<file path="config.mk">
export PLATFORM = asap7
export DESIGN_NAME = mem_access_ctrl_flat
export DESIGN_NICKNAME = d
export VERILOG_FILES = /design/src/rtl/mem_access_ctrl_if.sv /design/src/rtl/mem_access_ctrl.sv /design/src/flat_wrapper.sv
export SDC_FILE = /design/constraint.sdc
export NUM_CORES = 1
export LEC_CHECK = 0
export ABC_AREA = 1
export BUFFER_PORTS_ARGS = -buffer_cell BUFx4_ASAP7_75t_R
export CORE_ASPECT_RATIO = 1.2
export CORE_MARGIN = 3
export CORE_UTILIZATION = 50
export CORNER = BC
export CTS_CLUSTER_DIAMETER = 10
export DETAILED_ROUTE_END_ITERATION = 16
export HOLD_SLACK_MARGIN = 15.0
export PLACE_DENSITY = 0.86
export SLEW_MARGIN = 20
export SYNTH_ARGS = -nofsm -noshare
export SYNTH_HDL_FRONTEND = slang
export SYNTH_SLANG_ARGS = --single-unit
</file>
<file path="constraint.sdc">
# times in ps, capacitances in fF
create_clock -name clk -period 220 [get_ports clk]
set_clock_uncertainty 20 [all_clocks]
set_input_delay 44 -clock clk [delete_from_list [all_inputs] [get_ports clk]]
set_output_delay 44 -clock clk [all_outputs]
set_load 2 [all_outputs]
</file>
<file path="src/rtl/mem_access_ctrl_if.sv">
// mem_access_ctrl_if: requester handshakes plus MAR/MDR/DRAM strobe bus of the memory sequencer
interface mem_access_ctrl_if #(
  parameter int AW = 18,
  parameter int DW = 9
);
  logic          req0, req1, we0, we1;
  logic [AW-1:0] addr0, addr1;
  logic [DW-1:0] wdata0, wdata1;
  logic          ack0, ack1, busy;
  logic [DW-1:0] rdata;
  logic          mar_write, mdr_write, dram_write;
  logic [AW:0]   mar_din;
  logic [DW-1:0] mdr_din, mdr_dout, dram_dout;
  modport slave (
    input  req0, req1, we0, we1, addr0, addr1, wdata0, wdata1, mdr_dout, dram_dout,
    output ack0, ack1, rdata, busy, mar_write, mar_din, mdr_write, mdr_din, dram_write
  );
  modport master (
    output req0, req1, we0, we1, addr0, addr1, wdata0, wdata1, mdr_dout, dram_dout,
    input  ack0, ack1, rdata, busy, mar_write, mar_din, mdr_write, mdr_din, dram_write
  );
endinterface

</file>
<file path="src/rtl/mem_access_ctrl.sv">
// mem_access_ctrl: round-robin sequencer owning the MAR/MDR/DRAM write strobes
module mem_access_ctrl #(
  parameter int AW      = 18,
  parameter int DW      = 9,
  parameter int RD_WAIT = 1
) (
  input  logic                clk,
  input  logic                rst_n,
  mem_access_ctrl_if.slave    bus
);
  typedef enum logic [2:0] {IDLE, ADDR, RWAIT, CAP, WR, ACK} state_t;
  state_t        state;
  logic [3:0]    cnt;
  logic          last, gnt, we_q, pick;
  logic [AW-1:0] addr_q;
  logic [DW-1:0] wdata_q;
  assign pick = (bus.req0 && bus.req1) ? ~last : bus.req1;
  // State sequencing, round-robin grant and request capture (ports only sampled in IDLE)
  always_ff @(posedge clk) begin
    if (!rst_n) begin
      state   <= IDLE;
      cnt     <= '0;
      last    <= 1'b1;
      gnt     <= 1'b0;
      we_q    <= 1'b0;
      addr_q  <= '0;
      wdata_q <= '0;
    end else begin
      case (state)
        IDLE: if (bus.req0 || bus.req1) begin
          state   <= ADDR;
          gnt     <= pick;
          last    <= pick;
          we_q    <= pick ? bus.we1 : bus.we0;
          addr_q  <= pick ? bus.addr1 : bus.addr0;
          wdata_q <= pick ? bus.wdata1 : bus.wdata0;
        end
        ADDR: begin
          state <= we_q ? WR : (RD_WAIT > 0 ? RWAIT : CAP);
          cnt   <= 4'(RD_WAIT - 1);
        end
        RWAIT: if (cnt == 4'd0) state <= CAP; else cnt <= cnt - 4'd1;
        CAP, WR: state <= ACK;
        default: state <= IDLE;
      endcase
    end
  end
  assign bus.busy       = state != IDLE;
  assign bus.mar_write  = state == ADDR;
  assign bus.mar_din    = {1'b0, addr_q};
  assign bus.mdr_write  = (state == ADDR && we_q) || state == CAP;
  assign bus.mdr_din    = state == CAP ? bus.dram_dout : wdata_q;
  assign bus.dram_write = state == WR;
  assign bus.ack0       = state == ACK && !gnt;
  assign bus.ack1       = state == ACK && gnt;
  assign bus.rdata      = state == ACK ? bus.mdr_dout : '0;
endmodule
</file>
<file path="src/flat_wrapper.sv">
// flat-port wrapper written by rule: the top's interface ports become plain ports
module mem_access_ctrl_flat 
#(
  parameter int AW      = 18,
  parameter int DW      = 9,
  parameter int RD_WAIT = 1
)
  (clk, rst_n, bus_req0, bus_req1, bus_we0, bus_we1, bus_addr0, bus_addr1, bus_wdata0, bus_wdata1, bus_mdr_dout, bus_dram_dout, bus_ack0, bus_ack1, bus_rdata, bus_busy, bus_mar_write, bus_mar_din, bus_mdr_write, bus_mdr_din, bus_dram_write);
  mem_access_ctrl_if #(.AW(AW), .DW(DW)) bus_i ();
  input  logic clk;
  input  logic rst_n;
  input wire logic [$bits(bus_i.req0)-1:0] bus_req0;
  input wire logic [$bits(bus_i.req1)-1:0] bus_req1;
  input wire logic [$bits(bus_i.we0)-1:0] bus_we0;
  input wire logic [$bits(bus_i.we1)-1:0] bus_we1;
  input wire logic [$bits(bus_i.addr0)-1:0] bus_addr0;
  input wire logic [$bits(bus_i.addr1)-1:0] bus_addr1;
  input wire logic [$bits(bus_i.wdata0)-1:0] bus_wdata0;
  input wire logic [$bits(bus_i.wdata1)-1:0] bus_wdata1;
  input wire logic [$bits(bus_i.mdr_dout)-1:0] bus_mdr_dout;
  input wire logic [$bits(bus_i.dram_dout)-1:0] bus_dram_dout;
  output wire logic [$bits(bus_i.ack0)-1:0] bus_ack0;
  output wire logic [$bits(bus_i.ack1)-1:0] bus_ack1;
  output wire logic [$bits(bus_i.rdata)-1:0] bus_rdata;
  output wire logic [$bits(bus_i.busy)-1:0] bus_busy;
  output wire logic [$bits(bus_i.mar_write)-1:0] bus_mar_write;
  output wire logic [$bits(bus_i.mar_din)-1:0] bus_mar_din;
  output wire logic [$bits(bus_i.mdr_write)-1:0] bus_mdr_write;
  output wire logic [$bits(bus_i.mdr_din)-1:0] bus_mdr_din;
  output wire logic [$bits(bus_i.dram_write)-1:0] bus_dram_write;
  assign bus_i.req0 = bus_req0;
  assign bus_i.req1 = bus_req1;
  assign bus_i.we0 = bus_we0;
  assign bus_i.we1 = bus_we1;
  assign bus_i.addr0 = bus_addr0;
  assign bus_i.addr1 = bus_addr1;
  assign bus_i.wdata0 = bus_wdata0;
  assign bus_i.wdata1 = bus_wdata1;
  assign bus_i.mdr_dout = bus_mdr_dout;
  assign bus_i.dram_dout = bus_dram_dout;
  assign bus_ack0 = bus_i.ack0;
  assign bus_ack1 = bus_i.ack1;
  assign bus_rdata = bus_i.rdata;
  assign bus_busy = bus_i.busy;
  assign bus_mar_write = bus_i.mar_write;
  assign bus_mar_din = bus_i.mar_din;
  assign bus_mdr_write = bus_i.mdr_write;
  assign bus_mdr_din = bus_i.mdr_din;
  assign bus_dram_write = bus_i.dram_write;
  mem_access_ctrl #(.AW(AW), .DW(DW), .RD_WAIT(RD_WAIT)) u_core (.clk(clk), .rst_n(rst_n), .bus(bus_i));
endmodule
</file>
# Word level (Yosys, flattened, before mapping)
# Index checks and enable logic that the tools add are counted.
[totals] out_inout_bits=43 word_cells=44 reg_bits=37
[op_classes] reduce_logical=15 add_sub_neg=1 eq_ne=8 muxes=12 n_bitwise=1
[op_table] cell="9-bit two-way mux" count=3
[op_table] cell="18-bit two-way mux" count=1
[op_table] cell="3-bit one-hot mux with 4 select lines" count=1
[op_table] cell="3-bit two-way mux" count=3
[op_table] cell="4-bit one-hot mux with 2 select lines" count=1
[op_table] cell="3-bit by 2-bit == test with 1-bit output (second input constant)" count=2
[op_table] cell="3-bit == test (second input constant)" count=2
[op_table] cell="2-bit AND reduction" count=3
[op_table] cell="1-bit logical AND" count=4
[op_table] cell="4-bit logical NOT" count=1
[op_table] cell="4-bit two-way mux" count=1
[op_table] cell="2-bit by 1-bit inequality test with 1-bit output (second input constant)" count=2
[op_table] cell="4-bit by 1-bit subtractor with 4-bit output (second input constant)" count=1
[op_table] cell="3-bit by 1-bit == test with 1-bit output (second input constant)" count=1
[op_table] cell="3-bit logical NOT" count=1
[op_table] cell="3-bit nonzero test" count=1
[op_table] cell="1-bit logical OR" count=2
[op_table] cell="1-bit two-way mux" count=2
[op_table] cell="2-bit inequality test (second input constant)" count=1
[op_table] cell="2-bit nonzero test" count=1
[op_table] cell="2-bit OR reduction" count=1
[op_table] cell="1-bit logical NOT" count=1
[op_table] cell="1-bit NOT" count=1

# Longest topological paths before layout
# Gate-level depths: netlist of run 1.
[logic_depth] depth_word=3 depth_mapped=7 mapped_depth_nobuf=6

# Worst setup path after synthesis of run 1
# OpenSTA, ideal clock, no wires.
[synth_path] path_type="register -> output" startpoint="register u_core.state[0]" endpoint="output port bus_mdr_din[7]" path_stages_with_launch=7 path_slack_ps=-1.0 arrival_time_ps=157.0 t_required_ps=156.0 path_cell_list="DFFHQNx1 > INVx1 > NAND2x1 > NOR2x2 > BUFx4f > NOR2x1 > AO21x1"
[synth_via] elab_chain_cells=2
[synth_rtl] item="from (decl)" line_no="mem_access_ctrl.sv:12" source="state_t state;"
[synth_rtl] item="from (signal assigned)" line_no="mem_access_ctrl.sv:39" source="state <= we_q ? WR : (RD_WAIT > 0 ? RWAIT : CAP);"
[synth_rtl] item="3-bit by 2-bit == test with 1-bit output" line_no="mem_access_ctrl.sv:52" source="assign bus.mdr_din = state == CAP ? bus.dram_dout : wdata_q;"
[synth_rtl] item="9-bit two-way mux" line_no="mem_access_ctrl.sv:52"
[synth_rtl] item="to (decl)" line_no="flat_wrapper.sv:29" source="output wire logic [$bits(bus_i.mdr_din)-1:0] bus_mdr_din;"
# Every way passes these cells.

# Final worst setup path of run 1
[layout_path] startpoint="register u_core.state[0]" endpoint="output port bus_mdr_din[6]"
# Same word-level chain as after synthesis.

==> results of run 1 <==
## registers in the layout, summed over array words and instances, names as in the netlist
signal,flops
u_core.addr_q,18
u_core.state,3
u_core.gnt,1
u_core.last,1
u_core.we_q,1
u_core.wdata_q,9
u_core.cnt,4
## layout make-up
class | instances | share of cell area (%)
flip-flops and latches | 37 | 19.2
inverters | 73 | 5.79
repair buffers | 199 | 33.8
clock buffers | 8 | 1.03
well taps | 66 | 3.41
tie cells | 1 | 0.0776
multi-input cells | 193 | 36.7
## cell families (layout without fill, tap and decap cells)
logic type             count (synthesis)  after routing  synth area share [%]
AOI/OAI and AO/OA                    109            109                  33.2
and+or+nand+nor                       84             84                  22.3
DFF                                   37             37                  30.0
other                                  1              1                 0.122
buffers and inverters                 94            280                  14.3
## worst min-delay path, delay by kind of cell
family,cells,cell delay (ps)
compound gates,1,5
buf+inv,1,16
simple gates,3,27
## layer usage
| metal | part of all wire [%] | GRT usage, % | wire [um] |
|---|---|---|---|
| M7 | 0 | 0 | 0 |
| M6 | 0 | 0 | 0 |
| M5 | 16 | 5.64 | 174 |
| M4 | 14 | 4.59 | 158 |
| M3 | 43 | 11.7 | 483 |
| M2 | 27 | 9.14 | 298 |
## what timing repair did
action / 4_1_cts / 5_1_grt
gates cloned: 1 / 0
pin swaps: 1 / 3
setup buffers: 4 / 6
endpoints found under the setup margin: 23 / 24
hold endpoints to repair: 29 / 0
gates resized for setup: 21 / 15
hold buffers: 57 / 0
## placed cells by master (no fill, tap or decap), types with 11 or more instances in the layout
master,n
BUFx4,106
INVx1,69
BUFx2,66
NAND2x1,40
OAI21x1,35
DFFHQNx1,35
AOI21x1,33
OA21x2,30
AND2x2,15
BUFx3,13
AO21x1,11
NOR2x1,11
BUFx6f,11
BUFx4f,11
## worst max path at each step
stage                          from        endpoint  depth (start not counted)
floorplan           u_core.state[0]  bus_mdr_din[7]                          6
global placement    u_core.state[0]  bus_mdr_din[7]                          6
detailed placement  u_core.state[0]  bus_mdr_din[7]                          6
CTS                 u_core.state[0]  bus_mdr_din[0]                          7
global route        u_core.state[0]  bus_mdr_din[4]                          7
finish              u_core.state[0]  bus_mdr_din[6]                          7
## report_power, final
part | internal (mW) | switching, mW
Combinational | 0.699 | 0.673
Clock | 0.0480 | 0.0841
Sequential | 0.455 | 0.0710
Total | 1.20 | 0.828
==> key figures, run 1 <==
Synthesis
  – FF+latch count, synth: 37
  – Mapped Cells: 325
  – Seq/Total Area, Yosys: ~30%
  – Mapped cell area: 36.0 um2
  – Leading area contributor after synthesis: DFFHQNx1
  – Most frequent cell after synthesis: INVx1
  – Post-synth ARST share: 0%
  – Avg Cell Area, Syn: ~0.11 um2
  – Ranking of synthesized cells by area: DFFHQNx1 30%, OAI21x1 11%, AOI21x1 11%, NAND2x1 10%, INVx1 8.8%
  – Synth cell count leaders: 72 x INVx1, 42 x NAND2x1, 37 x DFFHQNx1
  – Warnings from Yosys: 1
  – Syn nets: 403
  – Top cell type's share of synthesized area: around 30%
  – Synth unique cells: 20
  – Most common flop cell mapped by yosys: DFFHQNx1

Floorplanning
  – Starting Density: a little over half
  – Die Wd: 13.7 um
  – Die area: roughly 210 um2
  – Num ports: approximately 120
  – Core Box Area: 68.3 um2
  – Die Span Y: around 15 um
  – # rows: 33

Cells and area
  – Fin area: 56.4 um2
  – Layout area overhead: 56.6%
  – Share of layout cells above drive strength 1: 53.2%
  – Fill cells: about 330
  – # diodes: 0
  – Area occupied by multi-input gates: 20.7 um2
  – Sequential Area: between 10 and 15 um2
  – Util after Layout: 82.5%
  – Fin cells: between 500 and 600
  – Fin nets: between 500 and 600

Worst setup path
  – CP delay by family, top: flip-flops
  – Reg-to-Reg Start: u_core.state[2]
  – Crit path buffers/inverters: 3
  – Critical path type: register to output pin
  – Worst Path Arrival: 182 ps
  – Critical Path RT: about 160 ps
  – Worst setup SP type: register
  – R2R setup slack: 11 ps
  – Slowest CP cell: DFFHQNx2
  – Element type at the critical path end: output pin
  – Cells along the critical path: INVx3 > NAND2x2 > NOR2x2 > BUFx6f > NOR2x2 > AO21x1 > BUFx4f
  – Most frequent CP cell: NOR2x2
  – CP Max Fanout: 6
  – Worst Reg-to-Reg Cells: 8
  – R2R Path End: u_core.last
  – Crit-path max cell delay: about 50 ps

Clocking
  – Total CTS buffers: 5
  – Clk sink count: 37
  – Clock root buffer master: BUFx2
  – Skew-Pair Late Insertion Delay: 38 ps
  – Worst-case clock buffer depth: 2
  – CTS tree: built
  – H-tree depth: 2
  – Clock transition at path regs: roughly 26 ps

Timing
  – Hold Slack: 22.0 ps
  – Measured slew at the worst slew-check pin: between 50 and 60 ps
  – FMAX: slightly above 4000 MHz
  – TNS Setup: -429 ps
  – Hold Vio Cnt, Final: 0
  – Final Setup Violations: 22
  – Tcrit/Tclk final: 112%
  – RSZ-0062 raised after global routing: true
  – Number of pins with negative max-slew slack in the final report: 0
  – Tmin final: between 200 and 250 ps
  – Relative max-transition margin: about four fifths
  – Worst setup margin: -26.3 ps

GRT
  – First-pass GRT wire length: ~1.6 mm
  – Pin count of the biggest net entering global routing: 35
  – GR Util All Layers: under 10%
  – GRT overflow: 0
  – Vias in the first global route: between 3000 and 4000

Power and ir drop
  – Peak supply drop: roughly 8.6 mV
  – Power Total: 2.03 mW
  – P per Cell Area: 36000 nW/um2
  – Leak pwr: between 30 and 40 nW

Place
  – Cell Area, Placed: 49.5 um2
  – Gpl congestion: 0.521
  – I/O Buffers: between 100 and 150
  – Post-DP HPWL: around 900 um
  – Placed Instances: between 500 and 600
  – Post-Place Worst Slack: between 2 and 2.5 ps

Worst hold path
  – Min-delay src: bus_req1
  – Min-Delay Path Depth: 5
  – Worst Hold Class: input pin to register
  – Hold Crit Endpoint: u_core.state[0]

Routing
  – Total iterations of the first detailed-routing run: 4
  – Routed Antenna Nets: 0
  – Drt wl/cell: 1.93 um
  – DRC Markers: 0
  – Vias per cell: between 5 and 6
  – Vias: 3233
  – Iteration-0 DRC Markers: 53
  – Post-detailed-routing wire length: 1.11 mm

Run status
  – Status: complete, but fails checks
  – Failing checks: negative setup slack

Run
  – Max Cap Violations: 0
Power figures use the tool's default switching activity.
==> run 2: changes to the inputs <==
ABC_AREA = not set   (was 1)
CORE_UTILIZATION = 30   (was 50)
PLACE_DENSITY = 0.6   (was 0.86)
==> key figures, run 2 <==
Run status
  – Status: complete, but fails checks
  – Failing checks: negative setup slack

GRT
  – Vias in the first global route: 2885 (-11%)
  – Pin count of the biggest net entering global routing: 36 (+2.9%)
  – GRT overflow: 0 (unchanged)
  – GR Util All Layers: 4.91% (-1.3 points)
  – First-pass GRT wire length: 1.59 mm (-2.9%)

Floorplanning
  – Num ports: 121 (unchanged)
  – # rows: 40 (+21%)
  – Core Box Area: 100 um2 (+47%)
  – Die Wd: 15.4 um (+12%)
  – Starting Density: 31.4% (-21 points)
  – Die area: 265 um2 (+26%)
  – Die Span Y: 17.2 um (+13%)

Worst setup path
  – Critical path type: register to output pin
  – Crit path buffers/inverters: 2 (-1)
  – Slowest CP cell: DFFHQNx1
  – CP delay by family, top: flip-flops
  – Element type at the critical path end: output pin
  – Cells along the critical path: BUFx3 > OR3x2 > AO21x1 > BUFx4f
  – Worst Path Arrival: 168 ps (-15 ps)
  – Crit-path max cell delay: 42 ps (-7 ps)
  – CP Max Fanout: 5 (-1)
  – Critical Path RT: 156 ps (about the same)
  – Worst setup SP type: register

Timing
  – Tcrit/Tclk final: 105% (-6.6 points)
  – Worst setup margin: -11.8 ps (+14.5 ps)
  – Hold Vio Cnt, Final: 0 (unchanged)
  – Measured slew at the worst slew-check pin: 49.7 ps (-8.65 ps)
  – Final Setup Violations: 23 (+4.5%)
  – TNS Setup: -187 ps (+242 ps)
  – RSZ-0062 raised after global routing: true
  – FMAX: 4310 MHz (+6.3%)
  – Hold Slack: 16.5 ps (-5.46 ps)
  – Number of pins with negative max-slew slack in the final report: 0 (unchanged)
  – Tmin final: 232 ps (-14.5 ps)
  – Relative max-transition margin: 84.5% (+2.7 points)

Power and ir drop
  – Clock Power Share: 18.2% (+12 points)
  – Power Total: 1.16 mW (-43%)
  – Net Sw Power: 0.354 mW (-57%)
  – Combinational cell fraction of total power: 50.1% (-17 points)
  – P per Cell Area: 24400 nW/um2 (-32%)
  – Sequential power share: 31.7% (+5.8 points)
  – Leak pwr: 31.4 nW (-12%)
  – Internal: 0.811 mW (-33%)
  – Peak supply drop: 6.62 mV (-23%)
  – Switching share of total power: 30.4% (-10 points)

Synthesis
  – Mapped cell area: 31.5 um2 (-12%)
  – Post-synth ARST share: 0% (unchanged)
  – Most frequent cell after synthesis: AND2x2
  – FF+latch count, synth: 37 (unchanged)
  – Most common flop cell mapped by yosys: DFFHQNx1
  – Synth cell count leaders: 44 x AND2x2, 37 x DFFHQNx1, 37 x INVx1
  – Seq/Total Area, Yosys: 34.2% (+4.3 points)
  – Leading area contributor after synthesis: DFFHQNx1
  – Syn nets: 335 (-17%)
  – Mapped Cells: 257 (-21%)
  – Synth unique cells: 26 (+30%)
  – Warnings from Yosys: 1 (unchanged)
  – Ranking of synthesized cells by area: DFFHQNx1 34%, AO221x1 13%, AND2x2 12%, OA211x2 11%, INVx1 5.1%
  – Top cell type's share of synthesized area: 34.2% (+4.3 points)
  – Avg Cell Area, Syn: 0.123 um2 (+11%)

Clocking
  – Total CTS buffers: 5 (unchanged)
  – H-tree depth: 2 (unchanged)
  – Worst-case clock buffer depth: 2 (unchanged)
  – Clock root buffer master: BUFx4
  – Clock transition at path regs: 16 ps (-10 ps)
  – Hold Buf Count CTS: 0 (-100%)
  – Clk sink count: 37 (unchanged)
  – Skew-Pair Late Insertion Delay: 41 ps (+3 ps)
  – CTS tree: built

Routing
  – Total iterations of the first detailed-routing run: 4 (unchanged)
  – Vias: 2838 (-12%)
  – Wire length on M2: 279 um (-6.4%)
  – Iteration-0 DRC Markers: 71 (+34%)
  – Routed wl M4: 166 um (+5.1%)
  – Routed wl M3: 471 um (-2.5%)
  – Drt wl/cell: 2.41 um (+25%)
  – DRC Markers: 0 (unchanged)
  – Routed Antenna Nets: 0 (unchanged)
  – Post-detailed-routing wire length: 1.11 mm (-0.36%)
  – Vias per cell: 6.16 (+9.9%)

Cells and area
  – Reg with most FFs: u_core.addr_q
  – Most common cell after layout, fill and taps aside: BUFx4
  – Fin nets: 459 (-22%)
  – Layout area overhead: 51.6%
  – Share of layout cells above drive strength 1: 62.2% (+9.0 points)
  – Fin area: 47.8 um2 (-15%)
  – Commonest non-fill, non-tap cells in the layout: 113 x BUFx4, 44 x AND2x2, 37 x DFFHQNx1
  – Largest register FFs: 18 (unchanged)
  – # diodes: 0 (unchanged)
  – Regs by FF count: u_core.addr_q (18), u_core.wdata_q (9), u_core.cnt (4)

Place
  – Gpl congestion: 0.519 (-0.29%)
  – I/O Buffers: 119 (unchanged)
  – Post-DP HPWL: 913 um (+3.3%)
  – Post-Place Worst Slack: 18.7 ps (+16.7 ps)
  – Cell Area, Placed: 44.8 um2 (-9.5%)

Worst hold path
  – Worst Hold Class: input pin to register

Run
  – Max Cap Violations: 0 (unchanged)
[run 2: cell types whose count changed after synthesis, moves of 26 or more]
cell	delta
AND2x2	+29
AO221x1	+28
AOI21x1	-31
INVx1	-35
NAND2x1	-37
OA211x2	+31
OA21x2	-26
OAI21x1	-34
[run 2: cell type report]
type / count / area [um2]
clock buffer: 7 / 1.06
tap: 80 / 2.33
tie: 1 / 0.0437
timing repair buffer: 141 / 14.6
fill: 554 / 52.5
sequential: 37 / 10.8
inverter: 37 / 1.71
multi-input combinational: 158 / 17.2
[run 2: stage by stage]
step	instances	utilization, %
floorplan	257	-
global placement	442	44.6
detailed placement	442	44.6
CTS	455	46.7
global route	461	47.6
finish	461	47.6
[run 2: logic make-up (layout without fill, tap and decap cells)]
| group | after synthesis | count (layout) | synth area share [%] |
|---|---|---|---|
| flops | 37 | 37 | 34.2 |
| other cells | 1 | 1 | 0.139 |
| xor+xnor | 1 | 1 | 0.509 |
| simple gates | 75 | 76 | 22.1 |
| compound gates | 80 | 81 | 30.7 |
| buf+inv | 63 | 185 | 12.3 |
[run 2: routing by layer]
layer | up-vias | part of all wire, % | track usage, %
M7 | - | 0 | 0
M6 | 0 | 0 | 0
M5 | 0 | 17 | 5.23
M4 | 94 | 15 | 4.16
M3 | 175 | 42 | 8.68
M2 | 1410 | 25 | 6.59
M1 | 1159 | - | -
[run 2: worst register-to-register path: stages, from the launching register on]
cell      delay (ps)
DFFHQNx1          43
BUFx3             19
BUFx3             14
AND3x4            22
BUFx6f            13
OAI21x1           13
BUFx6f            21
AO221x1           26
OA211x2           25
[run 2: what timing repair did]
action,CTS,global route
setup buffers,5,4
pin swaps,9,9
cloned,1,2
setup endpoints to repair,23,44
gates resized for setup,22,11
endpoints found under the hold margin,0,0
[run 2: path summary, 6_finish.rpt]
| kind | startpoint | end | slack [ps] | cells past startpoint |
|---|---|---|---|---|
| max | u_core.state[1] | bus_mdr_din[8] | -12 | 4 |
| min | rst_n | u_core.state[2] | 17 | 2 |
| max reg2reg | u_core.state[1] | u_core.addr_q[1] | 4 | 8 |
| min reg2reg | u_core.cnt[3] | u_core.cnt[3] | 27 | 2 |
[run 2: power groups by stage]
stage / Clock, mW / Sequential [mW] / Combinational (mW)
after floorplan: 0 / 0.382 / 0.348
after detailed placement: 0 / 0.378 / 0.525
after global placement: 0 / 0.378 / 0.524
after CTS: 0.215 / 0.369 / 0.555
after global routing: 0.221 / 0.371 / 0.614
final: 0.213 / 0.369 / 0.583
==> run 3: changes to the inputs <==
CELL_PAD_IN_SITES_DETAIL_PLACEMENT = 0   (was not set)
CELL_PAD_IN_SITES_GLOBAL_PLACEMENT = 1   (was not set)
CORE_MARGIN = not set   (was 3)
CORE_UTILIZATION = 35   (was 30)
PLACE_DENSITY = 0.85   (was 0.6)
==> key figures, run 3 (synthesized netlist as in run 2, its figures left out) <==
Run status
  – Status: complete, but fails checks
  – Failing checks: negative setup slack

Clocking
  – CTS tree: built
  – Hold Buf Count CTS: 0 (unchanged)
  – Clock transition at path regs: 24 ps (+9 ps)
  – Worst-case clock buffer depth: 2 (unchanged)
  – Clk sink count: 37 (unchanged)
  – H-tree depth: 2 (unchanged)
  – Total CTS buffers: 5 (unchanged)
  – Clock root buffer master: BUFx2
  – Skew-Pair Late Insertion Delay: 38 ps (-3 ps)

Routing
  – Vias: 2846 (+0.28%)
  – Routed Antenna Nets: 0 (unchanged)
  – Vias per cell: 6.27 (+1.8%)
  – Total iterations of the first detailed-routing run: 4 (unchanged)
  – Drt wl/cell: 1.81 um (-25%)
  – DRC Markers: 0 (unchanged)
  – Iteration-0 DRC Markers: 135 (+90%)
  – Post-detailed-routing wire length: 821 um (-26%)

Cells and area
  – Commonest non-fill, non-tap cells in the layout: 100 x BUFx4, 38 x AND2x2, 36 x DFFHQNx1
  – Most common cell after layout, fill and taps aside: BUFx4
  – Fin cells: 454 (-1.5%)
  – Util after Layout: 54.2% (+6.6 points)
  – Regs by FF count: u_core.addr_q (18), u_core.wdata_q (9), u_core.cnt (4)
  – Sequential Area: 10.8 um2 (+0.14%)
  – Fin nets: 455 (-0.87%)
  – # diodes: 0 (unchanged)
  – Area occupied by multi-input gates: 17.6 um2 (+2.0%)
  – Largest register FFs: 18 (unchanged)
  – Reg with most FFs: u_core.addr_q
  – Share of layout cells above drive strength 1: 62.4% (+0.23 points)
  – Fill cells: 479 (-14%)
  – Layout area overhead: 51.6% (unchanged)

Place
  – Post-Place Worst Slack: 18.2 ps (-0.522 ps)
  – I/O Buffers: 119 (unchanged)
  – Gpl congestion: 0.544 (+4.7%)
  – Placed Instances: 437 (-1.1%)
  – Post-DP HPWL: 622 um (-32%)

Timing
  – Hold Vio Cnt, Final: 0 (unchanged)
  – FMAX: 4250 MHz (-1.4%)
  – Number of pins with negative max-slew slack in the final report: 0 (unchanged)
  – Final Setup Violations: 23 (unchanged)
  – Tmin final: 235 ps (+3.23 ps)
  – Worst setup margin: -15.0 ps (-3.23 ps)
  – Relative max-transition margin: 78.5% (-6.0 points)
  – Hold Slack: 18.0 ps (+1.42 ps)
  – Measured slew at the worst slew-check pin: 68.9 ps (+19.2 ps)
  – Tcrit/Tclk final: 107% (+1.5 points)
  – RSZ-0062 raised after global routing: true

GRT
  – Pin count of the biggest net entering global routing: 36 (unchanged)
  – GR M4 Demand/Resource: 3.91% (-0.25 points)
  – Top Usage Layer GRT: M3
  – First-pass GRT wire length: 1.26 mm (-21%)
  – M3 Track Usage GR: 15.0% (+6.3 points)
  – GR Util All Layers: 7.46% (+2.6 points)
  – GRT overflow: 0 (unchanged)
  – Vias in the first global route: 2755 (-4.5%)
  – M2 Use GR: 13.7% (+7.2 points)

Worst setup path
  – Worst Path Arrival: 171 ps (+3 ps)
  – CP Max Fanout: 5 (unchanged)
  – Cells along the critical path: BUFx6f > OR3x2 > AO21x1 > BUFx4f
  – Reg-to-Reg Start: u_core.state[1]
  – Critical Path Sink: bus_mdr_din[1]
  – Worst Reg-to-Reg Cells: 8 (unchanged)
  – R2R setup slack: 1 ps (-3 ps)
  – Critical path type: register to output pin
  – Critical Path RT: 156 ps (about the same)
  – Crit path launch: u_core.state[1]
  – CP delay by family, top: flip-flops
  – R2R Path End: u_core.wdata_q[6]
  – Worst setup SP type: register
  – Crit path buffers/inverters: 2 (unchanged)
  – WP depth: 4 (unchanged)
  – Crit-path max cell delay: 52 ps (+10 ps)
  – Element type at the critical path end: output pin
  – Slowest CP cell: DFFHQNx2

Power and ir drop
  – Leak pwr: 32.0 nW (+1.9%)
  – P per Cell Area: 23300 nW/um2 (-4.4%)
  – Internal: 0.771 mW (-5.0%)
  – Clock Power Share: 16.3% (-1.9 points)
  – Peak supply drop: 6.68 mV (+0.92%)
  – Combinational cell fraction of total power: 50.5% (+0.4 points)
  – Switching share of total power: 30.8% (+0.44 points)
  – Sequential power share: 33.2% (+1.5 points)
  – Net Sw Power: 0.344 mW (-3.0%)
  – Power Total: 1.11 mW (-4.4%)

Worst hold path
  – Worst Hold Class: input pin to register
  – Min-delay src: rst_n

Floorplanning
  – Die Wd: 10.7 um (-31%)
  – # rows: 38 (-5.0%)
  – Die area: 132 um2 (-50%)
  – Core Box Area: 88.1 um2 (-12%)
  – Num ports: 121 (unchanged)
  – Starting Density: 35.8% (+4.4 points)
  – Die Span Y: 12.4 um (-28%)

Run
  – Max Cap Violations: 0 (unchanged)
==> run 3: how the worst min path moves through the flow <==
stage               endpoint  slack, ps  cells after the start
2_1_floorplan  u_core.cnt[3]         24                      2
3_3_place_gp   u_core.cnt[3]         26                      2
3_5_place_dp   u_core.cnt[3]         27                      2
4_1_cts        u_core.cnt[3]         19                      2
5_1_grt        u_core.cnt[3]         19                      2
6_report       u_core.cnt[3]         18                      2
==> run 3: metrics by stage <==
step / instance area (um2) / TNS, ps
finish: 47.8 / -229
global route: 47.8 / -413
CTS: 47.1 / -242
detailed placement: 44.6 / 0
global placement: 44.6 / 0
floorplan: 31.5 / 0
==> run 3: per-layer routing <==
metal	wire, um	up-vias
M1	-	1152
M2	270	1419
M3	377	200
M4	95	75
M5	78	0
M6	0	0
M7	0	-
==> run 3: worst reg2reg max path, delay by kind of cell, from the launching register on <==
kind                   cells  stage delay (ps)
buffers and inverters      4               65
AO/OA/AOI/OAI              3               62
flip-flops                 1               51
AND/OR/NAND/NOR            1               21
==> run 3: power by group through the flow <==
stage          Clock (mW)  Sequential, mW  Combinational (mW)
2_1_floorplan           0           0.382               0.348
3_3_place_gp            0           0.379               0.510
3_5_place_dp            0           0.379               0.513
4_1_cts             0.186           0.370               0.542
5_1_grt             0.195           0.373               0.585
6_report            0.182           0.370               0.563
==> run 3: what timing repair did <==
| action | in CTS | in global routing |
|---|---|---|
| pin swaps | 15 | 7 |
| cloned | 3 | 0 |
| endpoints found under the setup margin | 22 | 24 |
| setup buffers | 2 | 4 |
| resized for setup | 40 | 8 |
==> run 3: final cells by class <==
cell class	count	share of cell area [%]
Multi-Input combinational cell	158	36.8
Timing Repair Buffer	137	30.4
Sequential cell	37	22.6
Tap cell	76	4.64
Inverter	37	3.54
Clock buffer	8	1.89
Tie cell	1	0.0916
